$ cat src/rtl/raster_pkg.sv
// Shared rasterizer-front-end constants: triangle word layout and dispatcher states.
package raster_pkg;

   localparam int unsigned TRI_BITS = 144;
   localparam int unsigned COORD_W  = 16;
   localparam int unsigned FRAC     = 6;

   // Field layout {x0,x1,x2,y0,y1,y2,c0,c1,c2}, each COORD_W bits in Q10.6
   localparam int unsigned X0_MSB = 143;
   localparam int unsigned X0_LSB = 128;
   localparam int unsigned X1_MSB = 127;
   localparam int unsigned X1_LSB = 112;
   localparam int unsigned X2_MSB = 111;
   localparam int unsigned X2_LSB = 96;
   localparam int unsigned Y0_MSB = 95;
   localparam int unsigned Y0_LSB = 80;
   localparam int unsigned Y1_MSB = 79;
   localparam int unsigned Y1_LSB = 64;
   localparam int unsigned Y2_MSB = 63;
   localparam int unsigned Y2_LSB = 48;
   localparam int unsigned C0_MSB = 47;
   localparam int unsigned C0_LSB = 32;
   localparam int unsigned C1_MSB = 31;
   localparam int unsigned C1_LSB = 16;
   localparam int unsigned C2_MSB = 15;
   localparam int unsigned C2_LSB = 0;

   typedef enum logic [1:0] {
      IDLE,
      SHIFT,
      WAIT_DONE
   } state_t;

endpackage

$ cat src/rtl/rr_arbiter.sv
// Combinational round-robin pick: first asserted request at or above ptr, wrapping.
module rr_arbiter #(
   parameter int unsigned NREQ = 2
) (
   input  logic [NREQ-1:0] req,
   input  logic [2:0]      ptr,
   output logic [NREQ-1:0] grant,
   output logic [2:0]      idx,
   output logic            any
);

   logic found;

   always_comb begin
      grant = '0;
      idx   = '0;
      found = 1'b0;
      any   = |req;
      for (int unsigned k = 0; k < NREQ; k++) begin
         int unsigned j;
         j = 32'(ptr) + k;
         if (j >= NREQ) j = j - NREQ;
         if (!found && req[j]) begin
            found    = 1'b1;
            grant[j] = 1'b1;
            idx      = j[2:0];
         end
      end
   end

endmodule

$ cat src/rtl/tri_dispatch.sv
// Round-robin triangle dispatcher: grants one requester, serializes its 144-bit word
// MSB-first to the rasterizer, then waits for DONE or a watchdog abort.
module tri_dispatch #(
   parameter int unsigned NREQ     = 2,
   parameter int unsigned TRI_BITS = 144,
   parameter int unsigned TO_W     = 21,
   parameter int unsigned TIMEOUT  = 2000000
) (
   input  logic                     CLK,
   input  logic                     RST_N,
   input  logic                     EN,
   input  logic [NREQ-1:0]          REQ,
   input  logic [NREQ*TRI_BITS-1:0] TRI_IN,
   output logic [NREQ-1:0]          GNT,
   output logic                     D_OUT,
   output logic                     FRAME_START,
   input  logic                     R_DONE,
   output logic                     BUSY,
   output logic [2:0]               ACTIVE_ID,
   output logic                     TIMEOUT_ERR
);

   import raster_pkg::*;

   localparam int unsigned CNT_W = $clog2(TRI_BITS);

   state_t              state;
   logic [TRI_BITS-1:0] shreg;
   logic [CNT_W-1:0]    bit_cnt;
   logic [TO_W-1:0]     wd_cnt;
   logic [2:0]          rr_ptr;

   logic [NREQ-1:0]     arb_grant;
   logic [2:0]          arb_idx;
   logic                arb_any;
   logic [2:0]          ptr_next;
   logic [TRI_BITS-1:0] sel_word;

   rr_arbiter #(.NREQ(NREQ)) u_arb (
      .req   (REQ),
      .ptr   (rr_ptr),
      .grant (arb_grant),
      .idx   (arb_idx),
      .any   (arb_any)
   );

   always_comb begin
      sel_word = '0;
      for (int unsigned i = 0; i < NREQ; i++) begin
         if (arb_idx == 3'(i)) sel_word = TRI_IN[i*TRI_BITS +: TRI_BITS];
      end
   end

   always_comb begin
      ptr_next = arb_idx + 3'd1;
      if (32'(arb_idx) + 1 >= NREQ) ptr_next = '0;
   end

   // D_OUT is registered one bit ahead so it equals shreg[MSB] during each SHIFT cycle
   always_ff @(posedge CLK or negedge RST_N) begin
      if (!RST_N) begin
         state       <= IDLE;
         shreg       <= '0;
         bit_cnt     <= '0;
         wd_cnt      <= '0;
         rr_ptr      <= '0;
         GNT         <= '0;
         D_OUT       <= 1'b0;
         FRAME_START <= 1'b0;
         BUSY        <= 1'b0;
         ACTIVE_ID   <= '0;
         TIMEOUT_ERR <= 1'b0;
      end else begin
         GNT <= '0;
         case (state)
            IDLE: begin
               if (EN && arb_any) begin
                  state       <= SHIFT;
                  shreg       <= sel_word;
                  D_OUT       <= sel_word[TRI_BITS-1];
                  FRAME_START <= 1'b1;
                  GNT         <= arb_grant;
                  ACTIVE_ID   <= arb_idx;
                  BUSY        <= 1'b1;
                  rr_ptr      <= ptr_next;
                  bit_cnt     <= '0;
               end
            end
            SHIFT: begin
               FRAME_START <= 1'b0;
               if (bit_cnt == CNT_W'(TRI_BITS-1)) begin
                  state   <= WAIT_DONE;
                  D_OUT   <= 1'b0;
                  bit_cnt <= '0;
                  wd_cnt  <= '0;
               end else begin
                  bit_cnt <= bit_cnt + 1'b1;
                  shreg   <= shreg << 1;
                  D_OUT   <= shreg[TRI_BITS-2];
               end
            end
            WAIT_DONE: begin
               if (R_DONE) begin
                  state  <= IDLE;
                  BUSY   <= 1'b0;
                  wd_cnt <= '0;
               end else if (wd_cnt == TO_W'(TIMEOUT-1)) begin
                  state       <= IDLE;
                  BUSY        <= 1'b0;
                  TIMEOUT_ERR <= 1'b1;
                  wd_cnt      <= '0;
               end else begin
                  wd_cnt <= wd_cnt + 1'b1;
               end
            end
            default: state <= IDLE;
         endcase
      end
   end

endmodule

$ cat config.mk
export PLATFORM = ihp-sg13g2
export DESIGN_NAME = tri_dispatch
export DESIGN_NICKNAME = d
export VERILOG_FILES = /design/src/rtl/raster_pkg.sv /design/src/rtl/rr_arbiter.sv /design/src/rtl/tri_dispatch.sv
export SDC_FILE = /design/constraint.sdc
export NUM_CORES = 1
export LEC_CHECK = 0
export BUFFER_PORTS_ARGS = -buffer_cell sg13g2_buf_1
export CAP_MARGIN = 20
export CELL_PAD_IN_SITES_DETAIL_PLACEMENT = 1
export CELL_PAD_IN_SITES_GLOBAL_PLACEMENT = 1
export CORE_UTILIZATION = 44
export DETAILED_ROUTE_END_ITERATION = 10
export PLACE_DENSITY = 0.91
export SYNTH_ARGS = -nofsm -noshare
export SYNTH_HDL_FRONTEND = slang
export SYNTH_SLANG_ARGS = --single-unit
$ cat constraint.sdc
create_clock -name CLK -period 1.5 [get_ports CLK]
set_input_delay 0.225 -clock CLK [delete_from_list [all_inputs] [get_ports CLK]]
set_output_delay 0.225 -clock CLK [all_outputs]
set_load 0.005 [all_outputs]
After elaboration in Yosys (flattened, before gate mapping)
Cells that the tools add are included.
{"block": "word_totals", "regBits": 186, "latchBits": 0, "mem_bits_rw": 0, "rom_bits": 0, "inputBits": 294, "out_inout_bits": 9, "wordCells": 97, "mem_count": 0}
{"block": "op_classes", "addsub": 7, "n_mul": 0, "n_div": 0, "magnitude_cmp": 7, "eq_ne": 9, "n_shift": 0, "mux": 43, "n_bitwise": 2, "reduce_logical": 18}
{"op": "144-bit two-way mux", "count": 2}
{"op": "143-bit two-way mux", "count": 2}
{"op": "143-bit case mux with 2 select lines", "count": 1}
{"op": "32-bit by 1-bit >= comparator with 1-bit output (second input constant)", "count": 2}
{"op": "32-bit by 2-bit less-than comparator with 1-bit output (second input constant)", "count": 2}
{"op": "32-bit two-way mux", "count": 2}
{"op": "21-bit two-way mux", "count": 3}
{"op": "21-bit case mux with 2 select lines", "count": 1}
{"op": "32-bit by 2-bit >= comparator with 1-bit output (second input constant)", "count": 1}
{"op": "32-bit by 2-bit subtractor with 32-bit output (second input constant)", "count": 1}
{"op": "21-bit by 1-bit adder with 21-bit output (second input constant)", "count": 1}
{"op": "21-bit == test (second input constant)", "count": 1}
{"op": "2-bit two-way mux", "count": 8}
{"op": "8-bit two-way mux", "count": 2}
{"op": "8-bit case mux with 2 select lines", "count": 1}
{"op": "1-bit two-way mux", "count": 12}
{"op": "3-bit AND reduction", "count": 4}
{"op": "3-bit two-way mux", "count": 3}
{"op": "3-bit by 1-bit adder with 4-bit output (second input constant)", "count": 2}
{"op": "8-bit by 1-bit adder with 8-bit output (second input constant)", "count": 1}
{"op": "8-bit == test (second input constant)", "count": 1}
{"op": "2-bit inequality test (second input constant)", "count": 3}
{"op": "1-bit case mux with 2 select lines", "count": 3}
{"op": "2-bit case mux with 3 select lines", "count": 1}
{"op": "18 further kinds", "count": 26}

Longest topological paths before layout
Gate-level depths: netlist of the first run.
{"block": "logic_depth", "word_depth": 13, "mapped_depth": 11, "depth_no_buf": 5}

Cells and area by module
From an unflattened synthesis of the first run, not the netlist that was laid out.
{"block": "hier_totals", "hier_cells": 1068, "hier_area_um2": 18670.1}
{"module": "tri_dispatch", "n_inst": 1, "cells_per_inst": 1053, "area_per_inst_um2": 18535.8, "seq_area_each_um2": 9013.9}
{"module": "rr_arbiter", "n_inst": 1, "cells_per_inst": 15, "area_per_inst_um2": 134.3, "seq_area_each_um2": 0.0}

Worst setup path after synthesis of the first run
No wires, ideal clock.
{"block": "synth_timing", "path_kind": "register to register", "start": "register bit_cnt[0]", "end": "register shreg[100]", "arrival_ps": 1130, "required_time_ps": 1372, "path_slack_ps": 243, "stages_incl_launch_ff": 12, "path_buffers": 6, "synth_period_minus_slack_ps": 1257, "cell_sequence": "dfrbpq_1 -> buf_8 -> nand4_1 -> buf_4 -> or4_1 -> buf_4 -> a21oi_2 -> buf_8 -> buf_16 -> buf_16 -> nand2_2 -> o21ai_1"}
{"block": "synth_between", "elab_chain_len": 3}
{"element": "from (decl)", "line_no": "tri_dispatch.sv:29", "text": "logic [CNT_W-1:0] bit_cnt;"}
{"element": "from (signal assigned)", "line_no": "tri_dispatch.sv:97", "text": "bit_cnt <= bit_cnt + 1'b1;"}
{"element": "8-bit == test", "line_no": "tri_dispatch.sv:91", "text": "if (bit_cnt == CNT_W'(TRI_BITS-1)) begin"}
{"element": "2-bit inequality test (no line)"}
{"element": "3-bit AND reduction (no line)"}
{"element": "to (signal assigned)", "line_no": "tri_dispatch.sv:79", "text": "shreg <= sel_word;"}
{"element": "to (signal assigned)", "line_no": "tri_dispatch.sv:98", "text": "shreg <= shreg << 1;"}
{"element": "to (decl)", "line_no": "tri_dispatch.sv:28", "text": "logic [TRI_BITS-1:0] shreg;"}
Every way passes these cells.
A chain may end at the register's enable or synchronous reset.

Worst setup path in the final report of the first run
{"block": "layout_timing", "start": "register bit_cnt[2]", "end": "register shreg[6]"}
Same word-level chain as after synthesis.

==> flow_metrics.env, run 1 <==
export IMPL_synth_main_ff_cell="sg13g2_dfrbpq_1"
export IMPL_violations_in_the_final_reports="fanout limit"
export IMPL_synth_cell_area_mm2=0.0203
export IMPL_drt_metal2_wl_um=29000
export IMPL_cts_tree="done"
export IMPL_stdcell_count=1662
export IMPL_worst_setup_path_type="register to register"
export IMPL_post_synthesis_instance_total=1192
export IMPL_layout_nets=1949
export IMPL_drt_iter0_markers=652
export IMPL_detailroute_wirelength_metal3_um=21600
export IMPL_post_syn_area_per_cell_um2=17.0
export IMPL_overflow=0
export IMPL_yosysSeqAreaShare=0.442
export IMPL_placement_rows=56
export IMPL_pins_over_their_fanout_limit=1
export IMPL_drtAntennaViolNets=0
export IMPL_synthTopCellsByArea="sg13g2_dfrbpq_1, sg13g2_mux2_1, sg13g2_o21ai_1, sg13g2_a21oi_1, sg13g2_and2_1"
export IMPL_p_leak_nw=1280
export IMPL_synth_top_cell_area_share=0.442
export IMPL_max_clock_path_buffers=3
export IMPL_die_width_um=250
export IMPL_die_h_um=250
export IMPL_clock_skew_ps=10.5
export IMPL_outcome="finished, violations left"
export IMPL_cts_htree_levels=5
export IMPL_areaGrowthSynthToFinish_pct=21.0
export IMPL_synth_most_common_cell="sg13g2_dfrbpq_1"
export IMPL_start_kind="register"
export IMPL_final_setup_viol_count=0
export IMPL_grt_max_degree=17
export IMPL_routed_via_density=6.11
export IMPL_clk_latency_ps=380
export IMPL_multiInputGateArea_mm2=0.00952
export IMPL_cts_hold_buffers_added=0
export IMPL_vias=10200
export IMPL_drt_pre_antenna_iters=4
export IMPL_initial_core_util=0.447
export IMPL_fin_crit_sh=0.945
export IMPL_gp_congestion=0.541
export IMPL_timing_worst_slew_pin_value_ps=253
export IMPL_yosys_register_bits=183
export IMPL_final_setup_worst_slack_ps=82.5
export IMPL_endpoint_kind="register"
export IMPL_number_of_hold_slack_violations_in_the_final_timing_report=0
export IMPL_slew_violations=0
export IMPL_wire_length_of_the_first_global_routing_pass_um=79900
export IMPL_max_cap_violations=0
export IMPL_pin_count=303
export IMPL_critical_path_max_fanout=8
export IMPL_post_route_min_period_ps=1420
export IMPL_hold_class="input pin to register"
export IMPL_die_area_mm2=0.0623
export IMPL_num_tap_cells=0
export IMPL_grt_antenna_before_repair=0
export IMPL_placement_io_buffers=301
export IMPL_wire_per_inst_um=31.3
export IMPL_drc=0
export IMPL_timing_critical_path_required_ps=1750
export IMPL_dp_cells=1601
export IMPL_insertedDiodeCount=0
export IMPL_ctsRootBufferMaster="sg13g2_buf_8"
export IMPL_clock_sinks=183
export IMPL_yosysTopAreaCell="sg13g2_dfrbpq_1"
export IMPL_max_vdd_ir_drop_uv=23800
export IMPL_final_fill_count=3111
export IMPL_slew_headroom=0.899
export IMPL_seq_area_mm2=0.00897
export IMPL_gr_usage_all_layers=0.110
export IMPL_route_final_wire_length_um=52000
export IMPL_grt_pass1_vias=10900
export IMPL_tritoncts_num_buffers=49
export IMPL_syn_num_nets=1486
export IMPL_drive_above_1_share=0.145
export IMPL_fmax_ghz=0.705
export IMPL_sum_of_net_half_perimeters_after_detailed_placement_um=39400
export IMPL_power_density_mw_per_mm2=859
export IMPL_clk_slew_on_worst_s_h_paths_ps=30
export IMPL_finish_utilization=0.541
export IMPL_synth_distinct_cells=32
export IMPL_preCtsSetupSlack_ps=-287
export IMPL_core_area_mm2=0.0453
export IMPL_ys_warn_count=1
export IMPL_metal4RoutedLength_um=1430
export IMPL_netlist_top_cells_count="sg13g2_dfrbpq_1, sg13g2_o21ai_1, sg13g2_a21oi_1"
export IMPL_crit_arrival_ps=1670
## metrics by stage
step	TNS (ps)	hold slack, ps	instance area (µm²)	power, mW
2_1_floorplan	0	262	20300	14.5
3_5_place_dp	-8890	270	22800	15.9
3_3_place_gp	0	265	22800	15.5
5_1_grt	-6.58	4.31	24500	22.1
4_1_cts	0	1.50	24400	21.0
6_report	0	32.0	24500	21.1
## layout by cell type, fill, tap and decap left out
master,netlist,layout
sg13g2_a21o_1,3,3
sg13g2_a21oi_1,163,163
sg13g2_a21oi_2,1,1
sg13g2_a22oi_1,5,5
sg13g2_and2_1,144,144
sg13g2_and3_1,2,2
sg13g2_buf_1,41,440
sg13g2_buf_16,12,17
sg13g2_buf_2,28,49
sg13g2_buf_4,10,7
sg13g2_buf_8,20,59
sg13g2_dfrbpq_1,183,180
sg13g2_dfrbpq_2,0,3
sg13g2_inv_1,13,22
sg13g2_mux2_1,145,145
sg13g2_nand2_1,61,60
sg13g2_nand2_2,101,102
sg13g2_nand2b_1,12,12
sg13g2_nand3_1,10,10
sg13g2_nand3b_1,1,1
sg13g2_nand4_1,10,10
sg13g2_nor2_1,20,20
sg13g2_nor2b_1,4,3
sg13g2_nor2b_2,0,1
sg13g2_nor3_1,6,6
sg13g2_nor3_2,1,1
sg13g2_nor4_1,8,8
sg13g2_nor4_2,1,1
sg13g2_o21ai_1,176,176
sg13g2_or3_1,2,2
sg13g2_or4_1,2,2
sg13g2_tielo,1,1
sg13g2_xnor2_1,1,1
sg13g2_xor2_1,5,5
## final timing paths
kind / to / cells after the start / from / slack, ps
min reg2reg: ACTIVE_ID[1] / 1 / ACTIVE_ID[1] / 280
min in group asynchronous: shreg[85] / 2 / RST_N / 190
max: shreg[6] / 10 / bit_cnt[2] / 80
max in group asynchronous: shreg[140] / 4 / RST_N / 760
max reg2reg: shreg[6] / 10 / bit_cnt[2] / 80
min: GNT[0] / 2 / REQ[0] / 30
## report_power, final
| group | switching (mW) | internal, mW |
|---|---|---|
| logic | 3.28 | 2.94 |
| registers | 0.772 | 9.25 |
| clock network | 1.61 | 3.18 |
## metal layers
| metal | track usage | up-vias | share of wire |
|---|---|---|---|
| Metal5 | 0 | - | 0 |
| Metal4 | 0.00210 | 0 | 0.027 |
| Metal3 | 0.160 | 200 | 0.42 |
| Metal2 | 0.289 | 4781 | 0.56 |
| Metal1 | - | 5173 | - |
## repair_timing
action | 4_1_cts | 5_1_grt
pin swaps | 2 | 4
endpoints found under the setup margin | 56 | 44
setup buffers | 1 | 3
gates resized for setup | 5 | 18
## layout make-up
class	instances	share of cell area
timing repair buffer	523	0.179
clock buffer	49	0.0613
multi-input combinational	884	0.388
clock inverter	9	0.00200
sequential	183	0.366
inverter	13	0.00289
tie	1	0.000296
## state kept, by name, indices dropped and copies added, names as in the netlist
signal and flops:
TIMEOUT_ERR 1, D_OUT 1, bit_cnt 8, rr_ptr 1
ACTIVE_ID 2, wd_cnt 21, FRAME_START 1, GNT 2
BUSY 1, state 2, shreg 143
## cells by family after synthesis
logic type	count (synthesis)	share of synthesized area
and+or+nand+nor	385	0.178
AOI/OAI and AO/OA	348	0.157
DFF	183	0.442
muxes	145	0.130
buffers and inverters	124	0.0880
xor gates and xnor gates	6	0.00430
other	1	0.000358
## worst max-delay path: stages (launching register included)
cell	delay, ps
sg13g2_dfrbpq_2	200
sg13g2_nand4_1	140
sg13g2_or4_1	240
sg13g2_a21oi_2	110
sg13g2_buf_2	110
sg13g2_buf_8	90
sg13g2_buf_8	90
sg13g2_buf_8	80
sg13g2_buf_8	90
sg13g2_buf_1	80
sg13g2_o21ai_1	70
(Power assumes the default switching activity.)
==> inputs of run 2 (changes only) <==
==> constraint.sdc (replaced) <==
create_clock -name CLK -period 1.5 [get_ports CLK]
set_input_delay 0.3 -clock CLK [delete_from_list [all_inputs] [get_ports CLK]]
set_output_delay 0.3 -clock CLK [all_outputs]
set_load 0.005 [all_outputs]
==> flow_metrics.env, run 2 (synthesized netlist as in run 1, its figures left out) <==
export IMPL_num_tap_cells=0
export IMPL_fin_crit_sh=0.953
export IMPL_layout_nets=1934
export IMPL_final_fill_count=3073
export IMPL_placement_rows=56
export IMPL_max_clock_path_buffers=3
export IMPL_tritoncts_num_buffers=49
export IMPL_hold_class="input pin to register"
export IMPL_areaGrowthSynthToFinish_pct=21.6
export IMPL_fmax_ghz=0.700
export IMPL_drc=0
export IMPL_worst_setup_path_type="register to register"
export IMPL_grt_use_metal4=0.00426
export IMPL_hold_ws_ps=120
export IMPL_route_final_wire_length_um=54100
export IMPL_timing_worst_slew_pin_value_ps=263
export IMPL_routed_via_density=6.31
export IMPL_max_cap_violations=0
export IMPL_power_combinational_fraction=0.301
export IMPL_clock_sinks=183
export IMPL_slew_headroom=0.895
export IMPL_drt_pre_antenna_iters=5
export IMPL_global_route_usage_metal3=0.160
export IMPL_violations_in_the_final_reports="fanout limit"
export IMPL_wire_length_of_the_first_global_routing_pass_um=81700
export IMPL_top_register="shreg"
export IMPL_clk_slew_on_worst_s_h_paths_ps=30
export IMPL_power_switching_mw=5.80
export IMPL_totalPowerFinal_mw=21.3
export IMPL_pin_count=303
export IMPL_cell_internal_pwr_mw=15.5
export IMPL_grt_max_degree=17
export IMPL_cts_tree="done"
export IMPL_grt_most_used_layer="Metal2"
export IMPL_drtAntennaViolNets=0
export IMPL_die_h_um=250
export IMPL_max_vdd_ir_drop_uv=14800
export IMPL_insertedDiodeCount=0
export IMPL_outcome="finished, violations left"
export IMPL_power_density_mw_per_mm2=863
export IMPL_mostFrequentLayoutCell="sg13g2_buf_1"
export IMPL_overflow=0
export IMPL_grt_antenna_before_repair=0
export IMPL_stdcell_area_mm2=0.0246
export IMPL_timing_critical_path_required_ps=1750
export IMPL_drive_above_1_share=0.151
export IMPL_clock_power_share=0.228
export IMPL_switching_share=0.273
export IMPL_start_kind="register"
export IMPL_slew_violations=0
export IMPL_grt_pass1_vias=10900
export IMPL_die_area_mm2=0.0623
export IMPL_critical_path_max_fanout=8
export IMPL_post_route_min_period_ps=1430
export IMPL_dpl_cell_area_mm2=0.0230
export IMPL_gp_congestion=0.544
export IMPL_share_seq_of_total_power=0.471
export IMPL_initial_core_util=0.447
export IMPL_layout_cells_most_common_list="sg13g2_buf_1, sg13g2_dfrbpq_1, sg13g2_o21ai_1"
export IMPL_cts_htree_levels=5
export IMPL_core_area_mm2=0.0453
export IMPL_ctsRootBufferMaster="sg13g2_buf_8"
export IMPL_p_leak_nw=1290
export IMPL_crit_arrival_ps=1680
export IMPL_placement_io_buffers=301
export IMPL_grtUsagemetal2=0.302
export IMPL_clk_latency_ps=380
export IMPL_sum_of_net_half_perimeters_after_detailed_placement_um=39400
export IMPL_largest_register_ffs=143
export IMPL_gr_usage_all_layers=0.113
export IMPL_wire_per_inst_um=32.8
export IMPL_endpoint_kind="register"
export IMPL_vias=10400
export IMPL_largest_registers="shreg: 143 flops, wd_cnt: 21 flops, bit_cnt: 8 flops"
export IMPL_cts_hold_buffers_added=0
export IMPL_pins_over_their_fanout_limit=1
export IMPL_finish_utilization=0.544
export IMPL_die_width_um=250
export IMPL_final_setup_viol_count=0
export IMPL_drt_iter0_markers=661
export IMPL_number_of_hold_slack_violations_in_the_final_timing_report=0
export IMPL_clock_skew_ps=7.16
## run 2: through the flow
step,TNS [ps],worst slack (ps),instances
after floorplan,0,243,1192
after global placement,0,42.7,1584
after detailed placement,-2530,-171,1586
after CTS,0,21.0,1644
after global routing,-10.1,-5.56,1647
final,0,70.5,1647
## run 2: power by group through the flow
stage | sequential (mW) | combinational, mW | clock, mW
after floorplan | 9.77 | 4.69 | 0
after global placement | 9.92 | 5.75 | 0
after global routing | 10.1 | 7.02 | 5.11
after detailed placement | 10.0 | 6.08 | 0
after CTS | 10.0 | 6.35 | 4.88
final | 10.0 | 6.40 | 4.86
## run 2: worst paths after layout
path                                  start           to  slack (ps)  cells after the start
max in group asynchronous             RST_N   shreg[129]         720                      4
worst min register to register  TIMEOUT_ERR  TIMEOUT_ERR         280                      2
worst max-delay path              rr_ptr[0]   shreg[132]          70                      8
worst min-delay path                 REQ[0]       GNT[0]         120                      2
min in group asynchronous             RST_N    shreg[88]         350                      2
worst max register to register    rr_ptr[0]   shreg[132]          70                      8
## run 2: critical path, cell delays in order (launching register included)
cell             delay (ps)
sg13g2_dfrbpq_1         180
sg13g2_o21ai_1          150
sg13g2_buf_8            150
sg13g2_buf_8            100
sg13g2_buf_8             80
sg13g2_buf_1            220
sg13g2_mux2_1           240
sg13g2_a21oi_1          100
sg13g2_o21ai_1           80
## run 2: area by class of cell
class / instances / area, µm² / area share
multi-input cells: 884 / 9550 / 0.388
flip-flops and latches: 183 / 8960 / 0.364
repair buffers: 508 / 4490 / 0.182
clock buffers: 49 / 1500 / 0.0611
inverters: 13 / 70.8 / 0.00287
clock inverters: 9 / 49.0 / 0.00199
tie cells: 1 / 7.26 / 0.000295
## run 2: repair_timing
item | 4_1_cts | 5_1_grt
setup buffers | 0 | 3
endpoints found under the setup margin | 0 | 70
resized for setup | 0 | 9
## run 2: metal layers
metal	vias to the layer above	part of all wire	routed length (µm)
Metal5	-	0.000055	3
Metal4	2	0.039	2120
Metal3	328	0.40	21800
Metal2	4906	0.56	30200
Metal1	5150	-	-
==> inputs of run 3 (changes only) <==
--- a/config.mk
+++ b/config.mk
@@ -13,2 +13,3 @@
 export DETAILED_ROUTE_END_ITERATION = 10
+export GPL_ROUTABILITY_DRIVEN = 0
 export PLACE_DENSITY = 0.91
==> constraint.sdc (replaced) <==
create_clock -name CLK -period 1.5 [get_ports CLK]
set_input_delay 0.15 -clock CLK [delete_from_list [all_inputs] [get_ports CLK]]
set_output_delay 0.15 -clock CLK [all_outputs]
set_load 0.005 [all_outputs]
==> flow_metrics.env, run 3 (synthesized netlist as in run 1, its figures left out) <==
export IMPL_slew_headroom=0.853
export IMPL_ctsRootBufferMaster="sg13g2_buf_8"
export IMPL_reg2reg_from="bit_cnt[6]"
export IMPL_rsz0062_at_grt="true"
export IMPL_worst_path_largest_cell_delay_ps=370
export IMPL_wire_per_inst_um=31.3
export IMPL_critical_path_max_fanout=8
export IMPL_route_final_wire_length_um=52000
export IMPL_cts_htree_levels=5
export IMPL_totalPowerFinal_mw=21.0
export IMPL_p_leak_nw=1280
export IMPL_die_width_um=250
export IMPL_cell_with_the_largest_stage_delay_on_the_worst_path="sg13g2_dlygate4sd3_1"
export IMPL_max_clock_path_buffers=3
export IMPL_pin_count=303
export IMPL_clk_slew_on_worst_s_h_paths_ps=30
export IMPL_layout_cells_most_common_list="sg13g2_buf_1, sg13g2_dfrbpq_1, sg13g2_o21ai_1"
export IMPL_final_setup_worst_slack_ps=38.5
export IMPL_number_of_hold_slack_violations_in_the_final_timing_report=0
export IMPL_max_cap_violations=0
export IMPL_post_route_min_period_ps=1460
export IMPL_drc=0
export IMPL_dp_cells=1591
export IMPL_global_route_usage_metal3=0.159
export IMPL_placement_rows=56
export IMPL_drt_pre_antenna_iters=5
export IMPL_clock_skew_ps=13.1
export IMPL_finish_utilization=0.542
export IMPL_core_area_mm2=0.0453
export IMPL_die_h_um=250
export IMPL_final_setup_viol_count=0
export IMPL_power_density_mw_per_mm2=856
export IMPL_drtAntennaViolNets=0
export IMPL_areaGrowthSynthToFinish_pct=21.1
export IMPL_mostFrequentLayoutCell="sg13g2_buf_1"
export IMPL_grtUsagemetal2=0.282
export IMPL_largest_registers="shreg: 143 flops, wd_cnt: 21 flops, bit_cnt: 8 flops"
export IMPL_timing_worst_slew_pin_value_ps=368
export IMPL_vias=10200
export IMPL_grt_most_used_layer="Metal2"
export IMPL_tritoncts_num_buffers=49
export IMPL_preCtsSetupSlack_ps=-150
export IMPL_timing_critical_path_cells="dlygate4sd3_1 -> buf_1 -> inv_1 -> o21ai_1 -> buf_8 -> buf_2 -> buf_2 -> mux2_1 -> a21oi_1 -> o21ai_1"
export IMPL_largest_register_ffs=143
export IMPL_max_vdd_ir_drop_uv=9610
export IMPL_timing_critical_path_required_ps=1740
export IMPL_hold_class="input pin to register"
export IMPL_fmax_ghz=0.684
export IMPL_outcome="finished, violations left"
export IMPL_overflow=0
export IMPL_fin_crit_sh=0.974
export IMPL_cts_tree="done"
export IMPL_drt_iter0_markers=641
export IMPL_gr_usage_all_layers=0.108
export IMPL_placement_io_buffers=301
export IMPL_wire_length_of_the_first_global_routing_pass_um=78800
export IMPL_worst_setup_path_type="input pin to register"
export IMPL_die_area_mm2=0.0623
export IMPL_violations_in_the_final_reports="fanout limit"
export IMPL_slew_violations=0
export IMPL_critical_path_startpoint="REQ[0]"
export IMPL_clk_latency_ps=380
export IMPL_start_kind="input pin"
export IMPL_num_tap_cells=0
export IMPL_clock_sinks=183
export IMPL_worstHoldStart="TRI_IN[248]"
export IMPL_hold_ws_ps=102
export IMPL_grt_max_degree=17
export IMPL_top_register="shreg"
export IMPL_endpoint_kind="register"
export IMPL_crit_arrival_ps=1710
export IMPL_stdcell_count=1662
export IMPL_insertedDiodeCount=0
export IMPL_grt_pass1_vias=10900
export IMPL_grt_antenna_before_repair=0
export IMPL_drive_above_1_share=0.148
export IMPL_grt_use_metal4=0.00272
export IMPL_sum_of_net_half_perimeters_after_detailed_placement_um=39500
export IMPL_layout_nets=1949
export IMPL_initial_core_util=0.447
export IMPL_pins_over_their_fanout_limit=1
export IMPL_routed_via_density=6.16
[run 3: cell count changes in the layout (fill, tap and decap cells not counted), sizes merged]
cell / previous run / this run
dlygate4sd3: 0 / 2
buf: 557 / 570
[run 3: final cells by class]
cell class | count | area, µm²
clock inverters | 9 | 49.0
fillers | 3091 | 20800
inverters | 13 | 70.8
multi-input cells | 884 | 9540
clock buffers | 49 | 1500
flip-flops and latches | 183 | 8960
tie cells | 1 | 7.26
repair buffers | 523 | 4410
[run 3: timing repair]
action / 4_1_cts / 5_1_grt
pin swaps: 2 / 3
gates cloned: 0 / 0
endpoints found under the setup margin: 17 / 40
hold endpoints to repair: 2 / 0
setup buffers: 5 / 6
hold buffers: 2 / 0
resized for setup: 3 / 9
[run 3: metal layers]
layer / share of wire / wire (µm) / up-vias
Metal3: 0.41 / 21500 / 232
Metal1: - / - / 5176
Metal5: 0 / 0 / -
Metal4: 0.030 / 1580 / 0
Metal2: 0.56 / 28900 / 4827
[run 3: where the power goes]
group / total (mW) / switching (mW) / internal, mW
Clock: 4.83 / 1.65 / 3.18
Combinational: 6.17 / 3.30 / 2.88
Sequential: 10.0 / 0.751 / 9.24
[run 3: stage by stage]
stage | TNS (ps) | instance area (µm²)
2_1_floorplan | 0 | 20300
3_3_place_gp | 0 | 22800
3_5_place_dp | -757 | 22800
4_1_cts | 0 | 24400
5_1_grt | -17.4 | 24500
6_report | 0 | 24500
[run 3: path summary, 6_finish.rpt]
check | to | slack, ps | depth (start not counted)
worst max-delay path | shreg[9] | 40 | 10
worst min-delay path | shreg[104] | 100 | 4
worst max register to register | shreg[123] | 50 | 9
worst min register to register | ACTIVE_ID[1] | 280 | 1
max in group asynchronous | shreg[44] | 870 | 3
min in group asynchronous | shreg[79] | 180 | 1
[run 3: worst max-delay path, delay by kind of cell]
kind / cells / cell delay, ps
buffers and inverters: 6 / 990
AO/OA/AOI/OAI: 3 / 360
multiplexers: 1 / 200
